**src/rtl/demux_struct.sv**
```systemverilog
// 1-to-4 demultiplexer with a gate-level select decoder and optional output register.
// REG_OUT = 1 gives one-cycle latency with hold on en = 0; REG_OUT = 0 is purely combinational.
module demux_struct #(
    parameter bit REG_OUT = 1'b1
) (
    input  logic       clk,
    input  logic       rst_n,
    input  logic       en,
    input  logic       d,
    input  logic [1:0] s,
    output logic [3:0] y,
    output logic       vld
);

    logic       s1_n;
    logic       s0_n;
    logic [3:0] dec;
    logic [3:0] nxt;

    not u_inv_s1 (s1_n, s[1]);
    not u_inv_s0 (s0_n, s[0]);

    and u_dec0 (dec[0], s1_n, s0_n);
    and u_dec1 (dec[1], s1_n, s[0]);
    and u_dec2 (dec[2], s[1], s0_n);
    and u_dec3 (dec[3], s[1], s[0]);

    // Each output is gated by d, so d = 0 clears every bit regardless of s.
    for (genvar k = 0; k < 4; k++) begin : g_gate
        and u_gate (nxt[k], dec[k], d);
    end

    if (REG_OUT) begin : g_reg
        always_ff @(posedge clk or negedge rst_n) begin
            if (!rst_n) begin
                y   <= '0;
                vld <= 1'b0;
            end else begin
                vld <= en;
                if (en) begin
                    y <= nxt;
                end
            end
        end
    end else begin : g_comb
        always_comb begin
            y   = en ? nxt : '0;
            vld = en;
        end
    end

endmodule

```
**config.mk**
```make
export PLATFORM = asap7
export DESIGN_NAME = demux_struct
export DESIGN_NICKNAME = d
export VERILOG_FILES = /design/src/rtl/demux_struct.sv
export SDC_FILE = /design/constraint.sdc
export NUM_CORES = 1
export LEC_CHECK = 0
export BUFFER_PORTS_ARGS = -buffer_cell BUFx2_ASAP7_75t_R
export CORE_AREA = 3 3 7.1 7.3
export CORNER = WC
export DETAILED_ROUTE_END_ITERATION = 7
export DIE_AREA = 0 0 10.1 10.3
export PLACE_DENSITY = 0.5
export SYNTH_ARGS = -nofsm -noshare
export SYNTH_HDL_FRONTEND = slang
export SYNTH_SLANG_ARGS = --single-unit
```
**constraint.sdc**
```tcl
# times in ps, capacitances in fF
create_clock -name clk -period 190 [get_ports clk]
set_input_delay 0 -clock clk [delete_from_list [all_inputs] [get_ports clk]]
set_output_delay 0 -clock clk [all_outputs]
set_load 1 [all_outputs]
```
==> run metrics, run 1 <==
outcome complete, but fails checks; failing checks setup timing; fmax 5210 MHz; area delta synth->final 79.1%; RSZ-0062 raised after global routing true; cell area after synthesis 3.56 um^2; die span in y 10.3 um; Async SR Flop Fraction 100%; most frequent cell after synthesis INVx1; count of cell types in the netlist 7; fillcell total 83; fin util 38.8%; Worst Path Required 190 ps; clk sinks 5; Routed Antenna Nets 0; IO Pins 11; Slowest cell on crit path DFFASRHQNx1; vias in the first global route 327; Overflow after GRT 0; Max Slew Vio Count 0; Initial DRC Count 2; #FFs+latches synth 5; # placed instances 65; CTS Root Cell BUFx2; FF-to-FF Start y[2]; Worst slew margin 76.6%; Total GRT Usage 1.22%; Die Wd 10.1 um; post-synth top area share 53.3%; worst-path cell chain INVx1 -> BUFx3; Syn. warnings 1; Max clock buf depth 2; top cells by area, synth DFFASRHQNx1 53%, OAI22x1 16%, INVx1 8.6%; min Tclk post-route 192 ps; VDD IR max 1.75 mV; Static Leakage 58.9 nW; HP Start en; worst-skew pair later-pin latency 52 ps; # H-tree levels 1; initial core utilization 21.7%; CP Class reg -> out; PnR worst setup slack -1.84 ps; number of port buffers 10; Pwr Density 9140 mW/mm^2; TritonCTS clock tree built; Final Hold Slack 4.82 ps; Vias 281; crit path DAT 192 ps; Hold Vio Cnt, Final 0; Max Cap Viol 0; CP peak stage delay 92 ps; dpl hpwl 69.6 um; Crit. End Element output port; DRC Markers 0; sequential share of the synthesized area 53.3%; startpoint types flop; Pre-antenna DRT Iters 2; Crit Path Max Fanout 2; Synth top cells by count 7 x INVx1, 5 x DFFASRHQNx1, 4 x OAI22x1; Final setup viols 4; post-route insts no fill 82; vias per std cell 3.43; Core Rows 15; first-pass GRT wire length 144 um; Final nets 59; Slew @ Worst Pin 74.8 ps; Hold Crit Class in -> reg; die area 104 um^2; CTS buffer count 3; fraction of layout cells with a size suffix above 1 55.8%; core area 16.4 um^2; largest area contributor in the netlist DFFASRHQNx1; largest net degree at the start of global routing 8; clk slew on worst S/H paths 19 ps; Most used DFF post-synth DFFASRHQNx1; ant diodes 0; WL/cell 1.01 um; Worst Setup SP y[2]; Synth Area per Inst 0.162 um^2; DRT Wirelength 83 um; Syn Inst Count 22; clk_skew 0 ps; final clock period utilization by the worst path 101%; final RePlAce weighted congestion 0.431
==> flip-flops by register name, summed over array words and instances, names as in the netlist <==
signal	count
y	4
vld	1
==> cells in the final DEF (no fill, tap or decap) <==
cell type and n:
DFFASRHQNx1 5, NAND2x2 2, INVx1 7, TIEHIx1 5, BUFx2 23, NAND2x1 2, OAI22x1 4, BUFx3 4
==> metal layers <==
metal / share of wire [%] / global-route usage (%) / up-vias / wire (um)
M1: - / - / 119 / -
M2: 35 / 1.85 / 140 / 29
M3: 40 / 1.87 / 14 / 33
M4: 9.6 / 0.707 / 8 / 8
M5: 14 / 1.75 / 0 / 12
M6: 0 / 0 / 0 / 0
M7: 0 / 0 / - / 0
==> final cells by class <==
| type | instances | area, um^2 | share of cell area [%] |
|---|---|---|---|
| flip-flops and latches | 5 | 1.90 | 29.7 |
| clock buffers | 4 | 0.292 | 4.58 |
| repair buffers | 23 | 1.74 | 27.2 |
| well taps | 30 | 0.875 | 13.7 |
| inverters | 7 | 0.306 | 4.81 |
| tie cells | 5 | 0.219 | 3.43 |
| multi-input cells | 8 | 1.05 | 16.5 |
==> worst max-delay path, delay by kind of cell (launching register included) <==
kind / cells / cell delay (ps)
flops: 1 / 92
buf+inv: 2 / 47
==> logic make-up (layout without fill, tap and decap cells) <==
logic type             Yosys count  after routing  synth area share [%]
other                            1              5                  1.23
buffers and inverters            8             34                  16.0
DFF                              5              5                  53.3
AOI/OAI and AO/OA                4              4                  16.4
and+or+nand+nor                  4              4                  13.1
==> repair_timing <==
item | in CTS | in global routing
gates resized for setup | 4 | 0
hold buffers | 9 | 0
setup buffers | 4 | 0
hold endpoints to repair | 10 | 0
endpoints found under the setup margin | 4 | 4
==> metrics by stage <==
stage | instance area [um^2] | TNS, ps | worst slack (ps) | total power [mW]
floorplan | 3.73 | 0 | 35.3 | 0.0251
global placement | 5.07 | 0 | 32.6 | 0.0284
detailed placement | 5.07 | 0 | 30.6 | 0.0284
CTS | 6.37 | -11.4 | -4.52 | 0.0587
global route | 6.37 | -42.2 | -12.1 | 0.0610
finish | 6.37 | -4.25 | -1.84 | 0.0583
==> path summary, 6_finish.rpt <==
path,to,slack (ps),cells past startpoint
worst max-delay path,y[2],-2,2
worst max register to register,y[2],10,2
min in group asynchronous,y[0],9,4
worst min-delay path,y[0],5,3
worst min register to register,y[0],102,2
max in group asynchronous,y[1],164,4
==> power by group <==
part           internal (mW)  switching [mW]
clock network         0.0164          0.0101
registers             0.0180        0.000621
logic                0.00678         0.00625
total                 0.0412          0.0170
Note: power is estimated with default switching activity, not from simulation.
==> run 2: changes to the inputs <==
--- a/config.mk
+++ b/config.mk
@@ -5,12 +5,14 @@
 export SDC_FILE = /design/constraint.sdc
 export NUM_CORES = 1
 export LEC_CHECK = 0
+export ABC_AREA = 1
 export BUFFER_PORTS_ARGS = -buffer_cell BUFx2_ASAP7_75t_R
 export CORE_AREA = 3 3 7.1 7.3
 export CORNER = WC
 export DETAILED_ROUTE_END_ITERATION = 7
 export DIE_AREA = 0 0 10.1 10.3
-export PLACE_DENSITY = 0.5
+export PLACE_DENSITY = 0.52
+export RECOVER_POWER = 50
 export SYNTH_ARGS = -nofsm -noshare
 export SYNTH_HDL_FRONTEND = slang
 export SYNTH_SLANG_ARGS = --single-unit
==> run 2 against run 1 <==
  * The run still ends with setup timing unresolved
  * Synthesized cell count rose by 18%
  * Wire length rose by 3.6%
  * Flip-flop and latch count did not move
  * Largest power group unchanged
  * Critical path depth rose by 1
  * Highest routed layer unchanged
  * Clock skew did not move
==> run metrics, run 2 <==
outcome complete, but fails checks; failing checks setup timing; final RePlAce weighted congestion 0.431; largest area contributor in the netlist DFFASRHQNx1; first-pass GRT wire length 140 um; clk_skew 0 ps; Die Wd 10.1 um; Static Leakage 92.6 nW; CP Class reg -> out; Slew @ Worst Pin 68.3 ps; Final nets 63; #FFs+latches synth 5; vias per std cell 3.44; R2R setup slack -28 ps; worst path bufs/invs 3; Routed Antenna Nets 0; dpl hpwl 72 um; Vias 296; die span in y 10.3 um; worst-skew pair later-pin latency 52 ps; DRC Markers 0; largest registers y (4), vld (1); Final setup viols 5; setup tns final -108 ps; PnR worst setup slack -37.9 ps; fillcell total 101; Initial DRC Count 0; number of port buffers 10; RSZ-0062 raised after global routing true; Reg2Reg Depth 4; fmax 4390 MHz; post-route insts no fill 86; # H-tree levels 1; most frequent cells in the layout 20 x BUFx2, 5 x NAND2x1, 5 x BUFx6f, 5 x DFFASRHQNx1, 5 x TIEHIx1; Max Slew Vio Count 0; die area 104 um^2; vias in the first global route 297; Max Cap Viol 0; core area 16.4 um^2; reg2reg end y[0]; CP peak stage delay 112 ps; Overflow after GRT 0; Most used DFF post-synth DFFASRHQNx1; Synth top cells by count 7 x NAND2x1, 5 x DFFASRHQNx1, 4 x OAI21x1; CP most frequent cell BUFx6f; Slowest cell on crit path DFFASRHQNx1; most frequent cell after synthesis NAND2x1; clk sinks 5; Hold Vio Cnt, Final 0; Hold Crit Class in -> async; max reg flops 4; DRT Wirelength 86 um; CTS buffer count 3; Core Rows 15; Design Area, Final 7.23 um^2; cell family with most CP delay flip-flops; area delta synth->final 90.8%; crit path DAT 228 ps; final clock period utilization by the worst path 120%; TritonCTS clock tree built; most common cell after layout, fill and taps aside BUFx2; Worst slew margin 78.7%; top cells by area, synth DFFASRHQNx1 50%, NAND2x1 16%, OAI21x1 12%; VDD IR max 2.03 mV; Total GRT Usage 1.20%; worst-path cell chain INVx6 -> BUFx6f -> BUFx6f; Crit. End Element output port; Syn Inst Count 26; sequential share of the synthesized area 50.0%; Async SR Flop Fraction 100%; Syn. warnings 1; Pwr Density 8500 mW/mm^2; startpoint types flop; Crit Path Max Fanout 2; Pre-antenna DRT Iters 1; clk slew on worst S/H paths 19 ps; initial core utilization 23.1%; Placement Setup Slack -1.60 ps; min Tclk post-route 228 ps; Sequential Area 1.90 um^2; largest net degree at the start of global routing 6; placed instance area 5.64 um^2; Final Hold Slack 8.89 ps; post-synth top area share 50.0%; WL/cell 1.00 um; Worst Path Required 190 ps; cell area after synthesis 3.79 um^2; ant diodes 0; Reg with most FFs y; fin util 44.1%; multi-input combinational cell area 1.34 um^2; # placed instances 71; IO Pins 11; FF-to-FF Start y[0]; count of cell types in the netlist 9; Synth Area per Inst 0.146 um^2; Total Power 0.0615 mW; fraction of layout cells with a size suffix above 1 60.7%; CTS Root Cell BUFx2; Max clock buf depth 2
==> run 2: cell types whose count changed in the layout (fill, tap and decap cells not counted), sizes merged <==
cell and delta:
INV +1, NAND2 +4, OAI22 -4, OAI21 +4
BUF -1
==> run 2: cells by family (layout without fill, tap and decap cells) <==
kind of cell,after synthesis,count (layout),synth area share (%)
AND/OR/NAND/NOR,8,8,20.0
buffers and inverters,8,34,16.5
flip-flops,5,5,50.0
AO/OA/AOI/OAI,4,4,12.3
other,1,5,1.15
==> run 2: routing by layer <==
metal | routed length [um] | up-vias | GRT usage [%]
M7 | 0 | - | 0
M1 | - | 127 | -
M5 | 10 | 0 | 1.67
M2 | 28 | 145 | 1.81
M4 | 14 | 10 | 0.786
M6 | 0 | 0 | 0
M3 | 33 | 14 | 1.82
==> run 2: final cells by class <==
cell class	instances	share of cell area, %
Timing Repair Buffer	22	27.4
Tie cell	5	3.02
Multi-Input combinational cell	12	18.5
Sequential cell	5	26.2
Clock buffer	4	4.03
Tap cell	30	12.1
Inverter	8	8.67
==> run 2: worst max path at each step <==
| stage | startpoint | end | cells past startpoint |
|---|---|---|---|
| 3_5_place_dp | y[1] | y[1] | 3 |
| 5_1_grt | y[0] | y[0] | 3 |
| 6_report | y[0] | y[0] | 3 |
| 4_1_cts | y[0] | y[0] | 3 |
| 3_3_place_gp | y[0] | y[0] | 3 |
| 2_1_floorplan | y[3] | y[3] | 3 |
==> run 2: where the power goes <==
| group | total, mW | internal (mW) | switching, mW |
|---|---|---|---|
| registers | 0.0193 | 0.0180 | 0.00129 |
| clock network | 0.0262 | 0.0164 | 0.00980 |
| logic | 0.0160 | 0.00859 | 0.00738 |
| total | 0.0615 | 0.0429 | 0.0185 |
==> run 2: repair_timing <==
action,in CTS,in global routing
endpoints found under the setup margin,7,8
pin swaps,0,2
setup buffers,2,0
hold buffers,9,0
endpoints found under the hold margin,10,0
resized for setup,14,1
==> run 2: worst reg2reg max path: stages (launching register included) <==
cell and delay, ps:
DFFASRHQNx1 112, INVx6 19, BUFx2 29, NAND2x1 16, OAI21x1 13
==> run 3: changes to the inputs <==
--- a/config.mk
+++ b/config.mk
@@ -9,10 +9,12 @@
 export BUFFER_PORTS_ARGS = -buffer_cell BUFx2_ASAP7_75t_R
 export CORE_AREA = 3 3 7.1 7.3
 export CORNER = WC
+export CTS_CLUSTER_SIZE = 28
 export DETAILED_ROUTE_END_ITERATION = 7
 export DIE_AREA = 0 0 10.1 10.3
 export PLACE_DENSITY = 0.52
 export RECOVER_POWER = 50
+export SKIP_CTS_REPAIR_TIMING = 1
 export SYNTH_ARGS = -nofsm -noshare
 export SYNTH_HDL_FRONTEND = slang
 export SYNTH_SLANG_ARGS = --single-unit
==> run 3 against run 2 <==
  * The flow still finishes with violations (setup timing)
  * Global-route usage is 0.15 points lower
  * Wire length is 3.5% lower
  * Maximum frequency is 0.19% lower
  * Critical path depth stayed put
  * Count of clock-buffer cells in the layout stayed put
  * Combinational power hardly changed
  * Register-to-register slack hardly changed
  * Clock skew stayed put
  * Sequential share of layout area is 0.21 points higher
  * Via count is 4.4% lower
  * Hold slack worse by 0.74 ps
==> run metrics, run 3 (same netlist as run 2, synthesis figures left out) <==
Hold Vio Cnt, Final 0; fmax 4380 MHz; crit path DAT 228 ps; placed instance area 5.64 um^2; failing checks setup timing; Placement Setup Slack -1.60 ps; Overflow after GRT 0; Clk pwr share 42.9%; Initial DRC Count 1; outcome complete, but fails checks; Worst Path Required 190 ps; CTS buffer count 3; CP most frequent cell BUFx6f; largest net degree at the start of global routing 6; RSZ-0062 raised after global routing true; Max clock buf depth 2; first-pass GRT wire length 119 um; CTS Root Cell BUFx2; worst-path cell chain INVx6 -> BUFx6f -> BUFx6f; ant diodes 0; Pwr Density 8530 mW/mm^2; setup tns final -108 ps; area delta synth->final 89.2%; largest registers y (4), vld (1); Max Cap Viol 0; die span in y 10.3 um; DRT Wirelength 83 um; initial core utilization 23.1%; Routed Antenna Nets 0; worst path bufs/invs 3; Worst Setup SP y[0]; dpl hpwl 72 um; final RePlAce weighted congestion 0.431; DRC Markers 0; M4 layer usage reported by global route 0.707%; Total GRT Usage 1.05%; Vias 283; CP Class reg -> out; M2 usage 1.74%; clk sinks 5; Slew @ Worst Pin 68.3 ps; IO Pins 11; M3 usage 1.28%; most frequent cells in the layout 20 x BUFx2, 5 x NAND2x1, 5 x DFFASRHQNx1, 5 x TIEHIx1; VDD IR max 2.15 mV; sequential power share 31.5%; WL/cell 0.965 um; Final setup viols 5; final clock period utilization by the worst path 120%; FF-to-FF Start y[0]; NetSw 0.0185 mW; Final nets 63; core area 16.4 um^2; Crit. End Element output port; fillcell total 94; Total Power 0.0612 mW; Worst slew margin 78.7%; Hold Crit Class in -> async; gr busiest metal M2; fraction of layout cells with a size suffix above 1 60.7%; cell family with most CP delay flip-flops; startpoint types flop; PnR worst setup slack -38.4 ps; Core Rows 15; # H-tree levels 1; Die Wd 10.1 um; Max Slew Vio Count 0; Crit Path Max Fanout 2; internal power 0.0427 mW; proportion of power drawn by combinational gates 25.6%; die area 104 um^2; Design Area, Final 7.17 um^2; Reg with most FFs y; clk_skew 0 ps; number of port buffers 10; Pre-antenna DRT Iters 2; CP peak stage delay 112 ps; TritonCTS clock tree built; vias per std cell 3.29; Sw Share 30.2%; max reg flops 4; worst-skew pair later-pin latency 52 ps; most common cell after layout, fill and taps aside BUFx2; vias in the first global route 247; Static Leakage 90.0 nW; clk slew on worst S/H paths 19 ps; min Tclk post-route 228 ps; Slowest cell on crit path DFFASRHQNx1
-- run 3: cell count changes in the layout (fill, tap and decap cells not counted) --
cell / before / now
BUFx3: 1 / 2
BUFx6f: 5 / 4
-- run 3: power by group through the flow --
stage                     Clock, mW  Combinational (mW)  Sequential (mW)
final                        0.0263              0.0157           0.0193
after global routing         0.0278              0.0167           0.0193
after CTS                    0.0265              0.0106           0.0193
after detailed placement          0              0.0106           0.0196
after global placement            0              0.0106           0.0196
after floorplan                   0             0.00574           0.0196
-- run 3: worst register-to-register path, stage by stage (launching register included) --
cell         delay, ps
DFFASRHQNx1        112
INVx6               19
BUFx2               29
NAND2x1             16
OAI21x1             13
-- run 3: path summary, 6_finish.rpt --
check,end,slack (ps),depth (start not counted)
worst min register to register,y[3],115,3
worst min-delay path,y[2],8,4
max in group asynchronous,vld,164,4
min in group clk,y[2],16,5
worst max register to register,y[0],-28,4
worst max-delay path,y[0],-38,3
-- run 3: per-layer routing --
layer | part of all wire [%] | up-vias | wire length, um
M5 | 16 | 0 | 13
M3 | 33 | 14 | 27
M6 | 0 | 0 | 0
M4 | 18 | 9 | 15
M2 | 31 | 133 | 26
M7 | 0 | - | 0
M1 | - | 127 | -
-- run 3: per-stage QoR --
stage / hold slack, ps / utilization, % / cells
2_1_floorplan: -28.2 / - / 30
3_3_place_gp: -2.13 / 34.4 / 71
3_5_place_dp: -2.31 / 34.4 / 71
4_1_cts: -59.4 / 36.2 / 75
5_1_grt: 11.9 / 43.7 / 86
6_report: 8.15 / 43.7 / 86
-- run 3: layout make-up --
| class | instances | area, um^2 | area share [%] |
|---|---|---|---|
| sequential | 5 | 1.90 | 26.4 |
| inverter | 8 | 0.627 | 8.74 |
| clock buffer | 4 | 0.292 | 4.07 |
| tie | 5 | 0.219 | 3.05 |
| tap | 30 | 0.875 | 12.2 |
| multi-input combinational | 12 | 1.34 | 18.7 |
| timing repair buffer | 22 | 1.92 | 26.8 |
